<file path="config.mk">
export PLATFORM = asap7
export DESIGN_NAME = mac_seq_ctrl_flat
export DESIGN_NICKNAME = d
export VERILOG_FILES = /design/src/rtl/mac_seq_ctrl_if.sv /design/src/rtl/mac_seq_ctrl.sv /design/src/flat_wrapper.sv
export SDC_FILE = /design/constraint.sdc
export NUM_CORES = 1
export LEC_CHECK = 0
export BUFFER_PORTS_ARGS = -buffer_cell BUFx2_ASAP7_75t_R
export CELL_PAD_IN_SITES_DETAIL_PLACEMENT = 1
export CELL_PAD_IN_SITES_GLOBAL_PLACEMENT = 2
export CORE_MARGIN = 2.5
export CORE_UTILIZATION = 43
export CORNER = TC
export CTS_BUF_LIST = BUFx4_ASAP7_75t_R BUFx8_ASAP7_75t_R
export DETAILED_ROUTE_END_ITERATION = 8
export PLACE_DENSITY_LB_ADDON = 0.1
export SLEW_MARGIN = 20
export SYNTH_ARGS = -nofsm -noshare
export SYNTH_HDL_FRONTEND = slang
export SYNTH_SLANG_ARGS = --single-unit
</file>
<file path="constraint.sdc">
# times in ps, capacitances in fF
create_clock -name i_clk -period 618 [get_ports i_clk]
set_input_delay 123.6 -clock i_clk [delete_from_list [all_inputs] [get_ports i_clk]]
set_output_delay 123.6 -clock i_clk [all_outputs]
set_load 1 [all_outputs]
</file>
<file path="src/rtl/mac_seq_ctrl_if.sv">
// Handshake and job bus between the MAC job sequencer and its neighbours
// (operand fetch, result writer, MAC stage chain, job issuer).
interface mac_seq_ctrl_if #(
    parameter int LEN_W = 10,
    parameter int QF_W  = 5
);
    // job control
    logic             i_start;
    logic [LEN_W-1:0] i_len;
    logic [QF_W-1:0]  i_q_frac;
    logic             o_busy;
    logic             o_done;
    logic             o_err;
    // operand side / stage 1
    logic             i_src_valid;
    logic             o_src_ready;
    logic             o_mac_valid;
    logic             o_mac_inhibit;
    logic             o_first;
    logic             o_last;
    logic [QF_W-1:0]  o_q_frac;
    // stage 4 / result side
    logic             i_res_valid;
    logic             i_dst_ready;
    logic             o_res_last;

    // environment side: drives job requests, operands and results
    modport master (
        output i_start, i_len, i_q_frac, i_src_valid, i_res_valid, i_dst_ready,
        input  o_busy, o_done, o_err, o_src_ready, o_mac_valid, o_mac_inhibit,
               o_first, o_last, o_q_frac, o_res_last
    );

    // sequencer side
    modport slave (
        input  i_start, i_len, i_q_frac, i_src_valid, i_res_valid, i_dst_ready,
        output o_busy, o_done, o_err, o_src_ready, o_mac_valid, o_mac_inhibit,
               o_first, o_last, o_q_frac, o_res_last
    );
endinterface

</file>
<file path="src/rtl/mac_seq_ctrl.sv">
// Job sequencer for the FloatSD4 MAC pipeline: issues one operand beat per
// cycle into stage 1, holds the whole chain on result back-pressure, counts
// retired results and pulses done once the last result leaves stage 4.
module mac_seq_ctrl #(
    parameter int PIPE_DEPTH = 4,
    parameter int LEN_W      = 10,
    parameter int QF_W       = 5
) (
    input  logic         i_clk,
    input  logic         i_rst,
    mac_seq_ctrl_if.slave bus
);
    localparam int IF_W = $clog2(PIPE_DEPTH + 1);

    typedef enum logic [1:0] {
        IDLE  = 2'd0,
        RUN   = 2'd1,
        DRAIN = 2'd2,
        DONE  = 2'd3
    } state_t;

    state_t           state;
    state_t           state_nxt;
    logic [LEN_W-1:0] len_q;
    logic [LEN_W-1:0] len_m1;
    logic [LEN_W-1:0] issued;
    logic [LEN_W-1:0] retired;
    logic [IF_W-1:0]  inflight;
    logic [QF_W-1:0]  q_frac_q;

    logic             busy;
    logic             inhibit;
    logic             src_ready;
    logic             issue;
    logic             retire;

    // State register
    always_ff @(posedge i_clk) begin
        if (i_rst) begin
            state <= IDLE;
        end else begin
            state <= state_nxt;
        end
    end

    // Next-state logic: a zero-length job goes straight to DONE
    always_comb begin
        state_nxt = state;
        unique case (state)
            IDLE: begin
                if (bus.i_start) begin
                    state_nxt = (bus.i_len != '0) ? RUN : DONE;
                end
            end
            RUN: begin
                if (issue && issued == len_m1) begin
                    state_nxt = DRAIN;
                end
            end
            DRAIN: begin
                if (retire && retired == len_m1) begin
                    state_nxt = DONE;
                end
            end
            DONE: begin
                state_nxt = IDLE;
            end
            default: begin
                state_nxt = IDLE;
            end
        endcase
    end

    // Output and handshake decode
    always_comb begin
        len_m1    = len_q - LEN_W'(1);
        busy      = (state == RUN) || (state == DRAIN);
        inhibit   = bus.i_res_valid & ~bus.i_dst_ready;
        src_ready = (state == RUN) && !inhibit && (issued < len_q)
                    && (inflight < IF_W'(PIPE_DEPTH));
        issue     = bus.i_src_valid & src_ready;
        // results arriving outside a job, or with nothing in flight, are stale
        retire    = busy && bus.i_res_valid && bus.i_dst_ready
                    && (inflight != '0) && (retired < len_q);

        bus.o_busy        = busy;
        bus.o_done        = (state == DONE);
        bus.o_err         = bus.i_start && (state != IDLE);
        bus.o_src_ready   = src_ready;
        bus.o_mac_valid   = issue;
        bus.o_mac_inhibit = inhibit;
        bus.o_first       = issue && (issued == '0);
        bus.o_last        = issue && (issued == len_m1);
        bus.o_q_frac      = q_frac_q;
        bus.o_res_last    = busy && bus.i_res_valid && (retired == len_m1);
    end

    // Job parameters and term counters; stalls hold everything by construction
    always_ff @(posedge i_clk) begin
        if (i_rst) begin
            len_q    <= '0;
            q_frac_q <= '0;
            issued   <= '0;
            retired  <= '0;
            inflight <= '0;
        end else if (state == IDLE && bus.i_start) begin
            len_q    <= bus.i_len;
            q_frac_q <= bus.i_q_frac;
            issued   <= '0;
            retired  <= '0;
            inflight <= '0;
        end else begin
            if (issue) begin
                issued <= issued + LEN_W'(1);
            end
            if (retire) begin
                retired <= retired + LEN_W'(1);
            end
            if (issue && !retire) begin
                inflight <= inflight + IF_W'(1);
            end else if (!issue && retire) begin
                inflight <= inflight - IF_W'(1);
            end
        end
    end
endmodule

</file>
<file path="src/flat_wrapper.sv">
// flat-port wrapper written by rule: the top's interface ports become plain ports
module mac_seq_ctrl_flat 
#(
    parameter int PIPE_DEPTH = 4,
    parameter int LEN_W      = 10,
    parameter int QF_W       = 5
)
  (i_clk, i_rst, bus_i_start, bus_i_len, bus_i_q_frac, bus_i_src_valid, bus_i_res_valid, bus_i_dst_ready, bus_o_busy, bus_o_done, bus_o_err, bus_o_src_ready, bus_o_mac_valid, bus_o_mac_inhibit, bus_o_first, bus_o_last, bus_o_q_frac, bus_o_res_last);
  mac_seq_ctrl_if #(.LEN_W(LEN_W), .QF_W(QF_W)) bus_i ();
  input  logic i_clk;
  input  logic i_rst;
  input wire logic [$bits(bus_i.i_start)-1:0] bus_i_start;
  input wire logic [$bits(bus_i.i_len)-1:0] bus_i_len;
  input wire logic [$bits(bus_i.i_q_frac)-1:0] bus_i_q_frac;
  input wire logic [$bits(bus_i.i_src_valid)-1:0] bus_i_src_valid;
  input wire logic [$bits(bus_i.i_res_valid)-1:0] bus_i_res_valid;
  input wire logic [$bits(bus_i.i_dst_ready)-1:0] bus_i_dst_ready;
  output wire logic [$bits(bus_i.o_busy)-1:0] bus_o_busy;
  output wire logic [$bits(bus_i.o_done)-1:0] bus_o_done;
  output wire logic [$bits(bus_i.o_err)-1:0] bus_o_err;
  output wire logic [$bits(bus_i.o_src_ready)-1:0] bus_o_src_ready;
  output wire logic [$bits(bus_i.o_mac_valid)-1:0] bus_o_mac_valid;
  output wire logic [$bits(bus_i.o_mac_inhibit)-1:0] bus_o_mac_inhibit;
  output wire logic [$bits(bus_i.o_first)-1:0] bus_o_first;
  output wire logic [$bits(bus_i.o_last)-1:0] bus_o_last;
  output wire logic [$bits(bus_i.o_q_frac)-1:0] bus_o_q_frac;
  output wire logic [$bits(bus_i.o_res_last)-1:0] bus_o_res_last;
  assign bus_i.i_start = bus_i_start;
  assign bus_i.i_len = bus_i_len;
  assign bus_i.i_q_frac = bus_i_q_frac;
  assign bus_i.i_src_valid = bus_i_src_valid;
  assign bus_i.i_res_valid = bus_i_res_valid;
  assign bus_i.i_dst_ready = bus_i_dst_ready;
  assign bus_o_busy = bus_i.o_busy;
  assign bus_o_done = bus_i.o_done;
  assign bus_o_err = bus_i.o_err;
  assign bus_o_src_ready = bus_i.o_src_ready;
  assign bus_o_mac_valid = bus_i.o_mac_valid;
  assign bus_o_mac_inhibit = bus_i.o_mac_inhibit;
  assign bus_o_first = bus_i.o_first;
  assign bus_o_last = bus_i.o_last;
  assign bus_o_q_frac = bus_i.o_q_frac;
  assign bus_o_res_last = bus_i.o_res_last;
  mac_seq_ctrl #(.PIPE_DEPTH(PIPE_DEPTH), .LEN_W(LEN_W), .QF_W(QF_W)) u_core (.i_clk(i_clk), .i_rst(i_rst), .bus(bus_i));
endmodule
</file>
==> flow_summary_export.csv, run 1 <==
group,metric,value,unit
status,run_status,"completed",
worst_setup_path,cp.required,494,ps
synthesis,syn_area_per_cell,0.1254,um^2
worst_hold_path,hold_class,"reg -> reg",
timing,finalHoldViolCount,0,
cts,ctsResizeCount,0,
routing,via_count,2989,
worst_setup_path,r2r_setup_slack,175,ps
worst_hold_path,min_to,"u_core.retired[9]",
final_layout,fin_nets,374,
grt,grt_start_max_net_pins,20,
timing,finalClockSkew,4.421,ps
flow_run,max-cap-violations,0,
grt,grt_usage,0.05019,
grt,grt_pass1_vias,2850,
routing,wl_per_cell,2.201,um
power,leakage,39.22,nW
timing,slew_headroom,0.5319,
grt,grt_pass1_wl,1.448,mm
cts,cts_buffers,5,
cts,worstSkewPairLatency,58,ps
cts,hold_buffers,0,
routing,drtIter0Drc,75,
worst_setup_path,crit_path_top_delay_cell,"DFFHQNx1",
synthesis,yosysTopAreaCellShare,0.2811,
floorplanning,die_area,219.7,um^2
cts,cts_root_buf,"BUFx4",
power,swShare,0.3263,
synthesis,syn_inst,331,
cts,cts_tree,"built",
cts,cts.path.max_buffers,2,
synthesis,ys_top_cells_by_area,"DFFHQNx1 28%, OA211x2 7.6%, XNOR2x2 7.0%",
worst_setup_path,cp-end-kind,"primary output",
power,p_comb_frac,0.333,
timing,finalSetupViolCount,0,
synthesis,syn_area,41.50,um^2
synthesis,synth_nets,353,
worst_setup_path,timing.rr.end,"u_core.inflight[2]",
floorplanning,core-area,92.36,um^2
floorplanning,die_h,14.82,um
timing,fin_crit,519.3,ps
cts,htree_num_levels,2,
floorplanning,io_pins,35,
worst_setup_path,rr_worst_depth,10,
power,clock_power_share,0.214,
floorplanning,rows,35,
synthesis,yosysTopAreaCell,"DFFHQNx1",
final_layout,area.growth.synth_to_final,8.292,%
placement,portBuffers,34,
timing,timing.hold.ws,63.18,ps
power,p_int,0.1342,mW
placement,hpwl,744.1,um
timing,max_freq,1926,MHz
synthesis,yosysWarnings,1,
routing,routed_wl,929,um
cts,cts.reportedPaths.clkPinSlew,27,ps
worst_hold_path,whs_path_depth,1,
final_layout,drive_above_1_share,0.4091,
routing,dr.pass1.iters,4,
timing,rsz0062_at_grt,"no",
routing,drtAntennaViolNets,0,
worst_setup_path,cp_max_fo,11,
worst_setup_path,start_kind,"flop",
synthesis,synth_async_sr_flop_share,0,
synthesis,ys_seq_area_frac,0.2811,
synthesis,synth_common_cells,"40 x DFFHQNx1, 39 x INVx1, 27 x OA211x2",
placement,gp_congestion,0.5423,
synthesis,ys_seq_elements,40,
routing,vias_per_cell,7.083,
timing,drv_slew,0,
timing,fin_setup_tns,0,ps
floorplanning,die_x,14.82,um
worst_setup_path,critPathArrivalTime,396,ps
worst_setup_path,path_cells,"AND5x2, AND3x2, AND3x4, XOR2x1, AND4x1, AND4x2, BUFx2",
worst_setup_path,timing_worst_setup_path_type,"reg -> out",
synthesis,yosysMostFrequentCell,"DFFHQNx1",
power,seqPwrFrac,0.453,
worst_hold_path,min-delay-start,"u_core.retired[9]",
timing,finalCritPeriodShare,0.8403,
power,netSwitchingPower,0.06502,mW
power,peakVddDrop,0.001121,V
routing,drc,0,
worst_setup_path,r2r_start,"u_core.len_q[0]",
grt,overflow,0,
synthesis,yosys.cell_types.count,41,
timing,worst-slew-pin-transition,149.8,ps
final_layout,diodes,0,
cts,clock_sinks,40,
power,pwr_density_cell,4434,nW/um^2
synthesis,synth_flop_cell,"DFFHQNx1",
floorplanning,start_util,0.4493,
cts,cts_setup_buffers,0,
worst_setup_path,slowest_delay,92,ps
## cell usage in the layout, fill, tap and decap left out, types with 2 or more instances in the layout
cell / synthesis / final
XNOR2x2: 18 / 18
AO221x1: 2 / 2
AND5x1: 3 / 3
BUFx4: 0 / 5
NAND3x1: 2 / 2
AOI211x1: 3 / 3
XOR2x2: 7 / 7
AO32x1: 2 / 2
XNOR2x1: 2 / 2
XOR2x1: 2 / 2
OAI21x1: 13 / 13
OR2x2: 15 / 15
NAND2x1: 20 / 20
AO22x1: 7 / 7
AO21x2: 2 / 2
AO21x1: 9 / 9
NOR2x1: 5 / 5
DFFHQNx1: 40 / 40
OA21x2: 8 / 8
AND3x2: 2 / 2
AND4x1: 5 / 5
OR5x1: 3 / 3
INVx1: 39 / 39
AND2x2: 17 / 17
NOR3x1: 3 / 3
OR4x1: 8 / 8
BUFx2: 9 / 34
AOI21x1: 9 / 9
OR3x1: 13 / 13
OA211x2: 27 / 27
MAJx2: 2 / 2
AND3x1: 16 / 16
## worst max-delay path, delay by kind of cell (launching register included)
kind                   cells  cell delay (ps)
XOR/XNOR                   1               22
buffers and inverters      1               22
AND/OR/NAND/NOR            5              201
flip-flops                 1               92
## logic make-up (layout without fill, tap and decap cells)
family | after synthesis | in the layout | synth area share
AND/OR/NAND/NOR | 115 | 115 | 0.2691
AO/OA/AOI/OAI | 85 | 85 | 0.2421
adder cells (fa/ha/maj) | 3 | 3 | 0.01124
flip-flops | 40 | 40 | 0.2811
XOR/XNOR | 29 | 29 | 0.1135
buffers and inverters | 59 | 80 | 0.08292
## area by class of cell
class | count | area [um^2]
clock buffers | 5 | 0.5103
flip-flops and latches | 40 | 11.66
fillers | 668 | 47.43
well taps | 70 | 2.041
inverters | 39 | 1.706
multi-input cells | 232 | 26.39
repair buffers | 34 | 2.479
clock inverters | 2 | 0.1458
## state kept, by name, indices dropped and copies added (netlist names)
register	flops
u_core.bus.o_q_frac	5
u_core.len_q	10
u_core.issued	10
u_core.inflight	3
u_core.state	2
u_core.retired	10
## worst max-delay path by stage
stage / start / end / slack, ps
floorplan: bus_i_res_valid / bus_o_first / 199
global placement: bus_i_res_valid / bus_o_first / 157
detailed placement: bus_i_res_valid / bus_o_first / 156
CTS: u_core.len_q[0] / bus_o_first / 97
global route: u_core.len_q[0] / bus_o_first / 84
finish: u_core.len_q[3] / bus_o_last / 99
## metal layers
layer / track usage / wire, um
M3: 0.09451 / 428
M2: 0.1092 / 382
M5: 0.01655 / 38
M6: 0 / 0
M4: 0.02465 / 79
M7: 0 / 0
## through the flow
step | power, mW | cells | setup WS [ps] | instance area, um^2 | utilization
after floorplan | 0.1520 | 331 | 199.4 | 41.49 | -
after global placement | 0.1599 | 415 | 156.7 | 44.28 | 0.4794
after detailed placement | 0.1601 | 415 | 155.5 | 44.28 | 0.4794
after CTS | 0.2006 | 422 | 97.13 | 44.94 | 0.4865
after global routing | 0.2060 | 422 | 83.68 | 44.94 | 0.4865
final | 0.1992 | 422 | 98.71 | 44.94 | 0.4865
## power groups by stage
stage	Clock [mW]	Sequential [mW]	Combinational (mW)
global placement	0	0.0936	0.0664
finish	0.0426	0.0903	0.0664
CTS	0.0435	0.0903	0.0668
floorplan	0	0.0883	0.0637
global route	0.0453	0.0908	0.0699
detailed placement	0	0.0936	0.0666
(Power assumes the default switching activity.)
==> run 2, diff against run 1 <==
--- a/config.mk
+++ b/config.mk
@@ -5,11 +5,12 @@
 export SDC_FILE = /design/constraint.sdc
 export NUM_CORES = 1
 export LEC_CHECK = 0
+export ABC_AREA = 1
 export BUFFER_PORTS_ARGS = -buffer_cell BUFx2_ASAP7_75t_R
 export CELL_PAD_IN_SITES_DETAIL_PLACEMENT = 1
 export CELL_PAD_IN_SITES_GLOBAL_PLACEMENT = 2
 export CORE_MARGIN = 2.5
-export CORE_UTILIZATION = 43
+export CORE_UTILIZATION = 40
 export CORNER = TC
 export CTS_BUF_LIST = BUFx4_ASAP7_75t_R BUFx8_ASAP7_75t_R
 export DETAILED_ROUTE_END_ITERATION = 8
==> constraint.sdc (replaced) <==
# times in ps, capacitances in fF
create_clock -name i_clk -period 480 [get_ports i_clk]
set_input_delay 96 -clock i_clk [delete_from_list [all_inputs] [get_ports i_clk]]
set_output_delay 96 -clock i_clk [all_outputs]
set_load 1 [all_outputs]
==> flow_summary_export.csv, run 2 <==
group,metric,value,unit
routing,drc,0,
worst_setup_path,cp.required,384,ps
cts,worstSkewPairLatency,59,ps
synthesis,ys_seq_area_frac,0.2493,
synthesis,syn_area_per_cell,0.1222,um^2
power,peakVddDrop,0.001932,V
routing,via_count,3004,
final_layout,fin_util,0.4546,
cts,cts_root_buf,"BUFx4",
timing,fin_crit,461.1,ps
cts,cts.path.max_buffers,2,
floorplanning,die_h,15.82,um
cts,cts_buffers,5,
routing,routed_wl,981,um
final_layout,layout_commonest_cell,"NOR2x1",
timing,worst-slew-pin-transition,149.2,ps
timing,fin_setup_tns,0,ps
cts,cts_tree,"built",
synthesis,synth_nets,405,
synthesis,yosysTopAreaCellShare,0.2493,
grt,grt_pass1_wl,1.561,mm
power,seqPwrFrac,0.381,
synthesis,synth_async_sr_flop_share,0,
power,pwr_density_cell,6114,nW/um^2
final_layout,largestRegisters,"u_core.issued (10), u_core.len_q (10), u_core.retired (10)",
cts,clock_sinks,40,
grt,grt_pass1_vias,3054,
floorplanning,io_pins,35,
grt,overflow,0,
routing,vias_per_cell,6.056,
floorplanning,die_area,250.1,um^2
synthesis,yosys.cell_types.count,34,
synthesis,syn_inst,383,
final_layout,area.growth.synth_to_final,9.941,%
synthesis,yosysMostFrequentCell,"NOR2x1",
placement,portBuffers,34,
floorplanning,die_x,15.82,um
power,p_int,0.1911,mW
power,p_comb_frac,0.437,
worst_hold_path,hold_class,"in -> reg",
power,total_power,0.3145,mW
routing,dr.pass1.iters,4,
synthesis,synth_common_cells,"48 x NOR2x1, 41 x INVx1, 40 x DFFHQNx1",
final_layout,drive_above_1_share,0.3780,
worst_setup_path,cp-end-kind,"primary output",
timing,rsz0062_at_grt,"no",
worst_setup_path,start_kind,"flop",
power,swShare,0.3922,
grt,grt_start_max_net_pins,17,
cts,htree_num_levels,2,
timing,drv_slew,0,
timing,finalCritPeriodShare,0.9605,
timing,finalSetupViolCount,0,
flow_run,max-cap-violations,0,
cts,hold_buffers,0,
power,leakage,44.52,nW
grt,grt_usage,0.04893,
final_layout,final_cell_mix,"48 x NOR2x1, 41 x INVx1, 38 x OA21x2",
power,clock_power_share,0.182,
final_layout,diodes,0,
synthesis,yosysTopAreaCell,"DFFHQNx1",
power,netSwitchingPower,0.1234,mW
routing,wl_per_cell,1.978,um
status,run_status,"completed",
synthesis,syn_area,46.79,um^2
cts,cts.reportedPaths.clkPinSlew,25,ps
synthesis,ys_top_cells_by_area,"DFFHQNx1 25%, NOR2x1 9.0%, OA21x2 8.3%",
timing,finalClockSkew,3.868,ps
floorplanning,rows,39,
timing,setup_ws,18.95,ps
worst_setup_path,timing_worst_setup_path_type,"reg -> out",
placement,dp_slack,64.49,ps
timing,finalHoldViolCount,0,
final_layout,fin_nets,439,
timing,slew_headroom,0.5339,
synthesis,synth_flop_cell,"DFFHQNx1",
synthesis,ys_seq_elements,40,
routing,drtAntennaViolNets,0,
floorplanning,core-area,113.2,um^2
worst_setup_path,cp_max_fo,6,
routing,drtIter0Drc,67,
placement,gp_congestion,0.5563,
timing,max_freq,2169,MHz
worst_setup_path,critPathArrivalTime,365,ps
synthesis,yosysWarnings,1,
placement,hpwl,826.8,um
floorplanning,start_util,0.4135,
[run 2: cell count changes in the layout (fill, tap and decap cells not counted), sizes merged, moves of 14 or more]
cell,change
OA21,+30
OA211,-27
AOI21,+17
NAND2,+21
NOR2,+47
INV,+14
[run 2: per-layer routing]
metal / share of wire / routed length (um) / global-route usage
M6: 0 / 0 / 0
M3: 0.51 / 501 / 0.1034
M7: 0 / 0 / 0
M2: 0.41 / 407 / 0.1033
M5: 0.042 / 41 / 0.01671
M4: 0.031 / 30 / 0.01247
[run 2: cell type report]
class | count | area [um^2]
flip-flops and latches | 40 | 11.75
fillers | 820 | 61.72
well taps | 78 | 2.274
inverters | 52 | 2.493
repair buffers | 43 | 3.324
clock inverters | 3 | 0.2187
clock buffers | 5 | 0.5103
multi-input cells | 275 | 30.87
[run 2: power groups by stage]
stage | sequential [mW] | combinational (mW) | clock (mW)
4_1_cts | 0.120 | 0.136 | 0.0589
2_1_floorplan | 0.119 | 0.123 | 0
6_report | 0.120 | 0.137 | 0.0572
3_3_place_gp | 0.124 | 0.135 | 0
5_1_grt | 0.121 | 0.145 | 0.0619
3_5_place_dp | 0.125 | 0.135 | 0
[run 2: logic make-up (layout without fill, tap and decap cells)]
kind of cell,count (synthesis),in the layout,synth area share
buffers and inverters,68,103,0.09224
AO/OA/AOI/OAI,87,87,0.2007
flip-flops,40,40,0.2493
XOR/XNOR,29,29,0.1016
AND/OR/NAND/NOR,156,156,0.3462
adder cells (fa/ha/maj),3,3,0.009972
[run 2: final timing paths]
kind | to | start | depth (start not counted) | slack (ps)
hold / removal | u_core.state[0] | i_rst | 2 | 54
hold reg to reg | u_core.inflight[1] | u_core.inflight[1] | 1 | 57
setup / recovery | bus_o_last | u_core.len_q[0] | 9 | 19
setup reg to reg | u_core.inflight[1] | u_core.len_q[1] | 15 | 108
[run 2: critical path, cell delays in order (launching register included)]
cell and delay [ps]:
DFFHQNx2 84, NAND3x2 33, NOR3x2 29, NAND2x1 25, XNOR2x2 40, NAND2x1 17
NOR3x1 21, NAND2x1 20, NOR2x2 14, BUFx2 22
[run 2: metrics by stage]
stage / std cells / hold WS (ps) / cell area [um^2]
after floorplan: 383 / 54.60 / 46.79
after global placement: 483 / 58.11 / 50.07
after detailed placement: 483 / 58.54 / 50.07
after CTS: 491 / 53.38 / 50.81
after global routing: 496 / 51.30 / 51.44
final: 496 / 53.84 / 51.44
[run 2: repair_timing]
action / in CTS / in global routing
setup buffers: 0 / 5
setup endpoints to repair: 1 / 3
endpoints found under the hold margin: 0 / 0
gates cloned: 0 / 0
resized for setup: 1 / 6
==> run 3, diff against run 2 <==
--- a/config.mk
+++ b/config.mk
@@ -5,7 +5,6 @@
 export SDC_FILE = /design/constraint.sdc
 export NUM_CORES = 1
 export LEC_CHECK = 0
-export ABC_AREA = 1
 export BUFFER_PORTS_ARGS = -buffer_cell BUFx2_ASAP7_75t_R
 export CELL_PAD_IN_SITES_DETAIL_PLACEMENT = 1
 export CELL_PAD_IN_SITES_GLOBAL_PLACEMENT = 2
@@ -14,7 +13,7 @@
 export CORNER = TC
 export CTS_BUF_LIST = BUFx4_ASAP7_75t_R BUFx8_ASAP7_75t_R
 export DETAILED_ROUTE_END_ITERATION = 8
-export PLACE_DENSITY_LB_ADDON = 0.1
+export PLACE_DENSITY_LB_ADDON = 0.12
 export SLEW_MARGIN = 20
 export SYNTH_ARGS = -nofsm -noshare
 export SYNTH_HDL_FRONTEND = slang
==> flow_summary_export.csv, run 3 (same netlist as run 1, synthesis figures left out) <==
group,metric,value,unit
grt,grt_start_max_net_pins,20,
timing,fin_setup_tns,0,ps
timing,finalClockSkew,3.436,ps
routing,routed_wl,971,um
routing,drtAntennaViolNets,0,
final_layout,diodes,0,
worst_setup_path,critPathArrivalTime,375,ps
grt,grt_usage,0.05086,
routing,m2_length,406,um
routing,drtIter0Drc,66,
timing,finalHoldViolCount,0,
worst_setup_path,crit_buf_inv,1,
placement,portBuffers,34,
power,total_power,0.2628,mW
timing,finalCritPeriodShare,0.9809,
final_layout,largestRegisters,"u_core.issued (10), u_core.len_q (10), u_core.retired (10)",
cts,cts_tree,"built",
power,leakage,41.59,nW
floorplanning,start_util,0.4228,
floorplanning,io_pins,35,
status,run_status,"completed",
final_layout,area.growth.synth_to_final,11.56,%
worst_hold_path,hold_class,"reg -> reg",
power,peakVddDrop,0.001633,V
timing,fin_crit,470.9,ps
worst_setup_path,cp.required,384,ps
timing,drv_slew,0,
flow_run,max-cap-violations,0,
routing,dr.pass1.iters,4,
worst_setup_path,start_kind,"flop",
timing,slew_headroom,0.5378,
cts,worstSkewPairLatency,57,ps
grt,grt_pass1_vias,2950,
floorplanning,die_x,15.19,um
routing,wl_m3,462,um
timing,finalSetupViolCount,0,
routing,vias_per_cell,6.952,
cts,cts.reportedPaths.clkPinSlew,24,ps
final_layout,layout_commonest_cell,"INVx1",
worst_setup_path,cp_max_fo,8,
cts,htree_num_levels,2,
worst_setup_path,crit_family,"simple AND/OR/NAND/NOR gates",
power,pwr_density_cell,5676,nW/um^2
final_layout,final_cell_mix,"38 x INVx1, 34 x BUFx2, 32 x DFFHQNx1",
routing,drc,0,
cts,cts.path.max_buffers,2,
routing,dr.max_layer_used,"M5",
final_layout,drive_above_1_share,0.4533,
worst_setup_path,timing_worst_setup_path_type,"reg -> out",
final_layout,fin_nets,386,
timing,rsz0062_at_grt,"no",
worst_setup_path,path_cells,"AND5x2, AND3x2, AND3x4, XOR2x1, AND4x1, AND4x2, BUFx2",
grt,grt_pass1_wl,1.511,mm
routing,wl_m4,68,um
floorplanning,die_h,15.19,um
floorplanning,die_area,230.6,um^2
worst_setup_path,crit_path_top_delay_cell,"DFFHQNx2",
timing,max_freq,2124,MHz
worst_setup_path,slowest_delay,79,ps
grt,overflow,0,
timing,worst-slew-pin-transition,147.9,ps
cts,cts_buffers,5,
cts,hold_buffers,0,
cts,clock_sinks,40,
routing,via_count,3031,
placement,gp_congestion,0.5270,
routing,wl_per_cell,2.227,um
floorplanning,core-area,98.15,um^2
worst_setup_path,cp-end-kind,"primary output",
cts,cts_root_buf,"BUFx4",
floorplanning,rows,36,
placement,hpwl,777.4,um
run 3: final timing paths:
| kind | start | end | slack [ps] | cells after the start |
|---|---|---|---|---|
| min reg2reg | u_core.retired[9] | u_core.retired[9] | 63 | 1 |
| max | u_core.len_q[1] | bus_o_last | 9 | 7 |
| max reg2reg | u_core.len_q[3] | u_core.inflight[2] | 48 | 11 |
| min | u_core.retired[9] | u_core.retired[9] | 63 | 1 |
run 3: timing repair:
item	4_1_cts	5_1_grt
pin swaps	0	2
setup buffers	1	7
endpoints found under the setup margin	3	2
gates resized for setup	5	5
run 3: area by class of cell:
cell class | instances | area [um^2]
clock inverters | 1 | 0.05832
fillers | 653 | 51.86
flip-flops and latches | 40 | 11.78
repair buffers | 46 | 3.528
inverters | 39 | 1.720
well taps | 72 | 2.100
multi-input cells | 232 | 26.49
clock buffers | 6 | 0.6124
run 3: layer usage:
layer,vias to the layer above,track usage
M7,-,0
M6,0,0
M5,0,0.01393
M4,25,0.02259
M3,92,0.09876
M2,1701,0.1115
M1,1213,-
run 3: where the power goes:
part	internal, mW	switching, mW	leakage (nW)
registers	0.107	0.00821	9.30
logic	0.0500	0.0426	31.5
clock network	0.0231	0.0320	0.767
run 3: per-stage QoR:
step | std cells | area, um^2 | hold WS (ps) | utilization | setup slack (ps)
4_1_cts | 429 | 45.52 | 62.94 | 0.4638 | 6.409
5_1_grt | 436 | 46.29 | 65.21 | 0.4716 | 0.3264
3_3_place_gp | 421 | 44.69 | 62.68 | 0.4553 | 50.77
6_report | 436 | 46.29 | 62.72 | 0.4716 | 9.144
3_5_place_dp | 421 | 44.69 | 62.94 | 0.4553 | 47.93
2_1_floorplan | 331 | 41.49 | 59.43 | - | 93.41
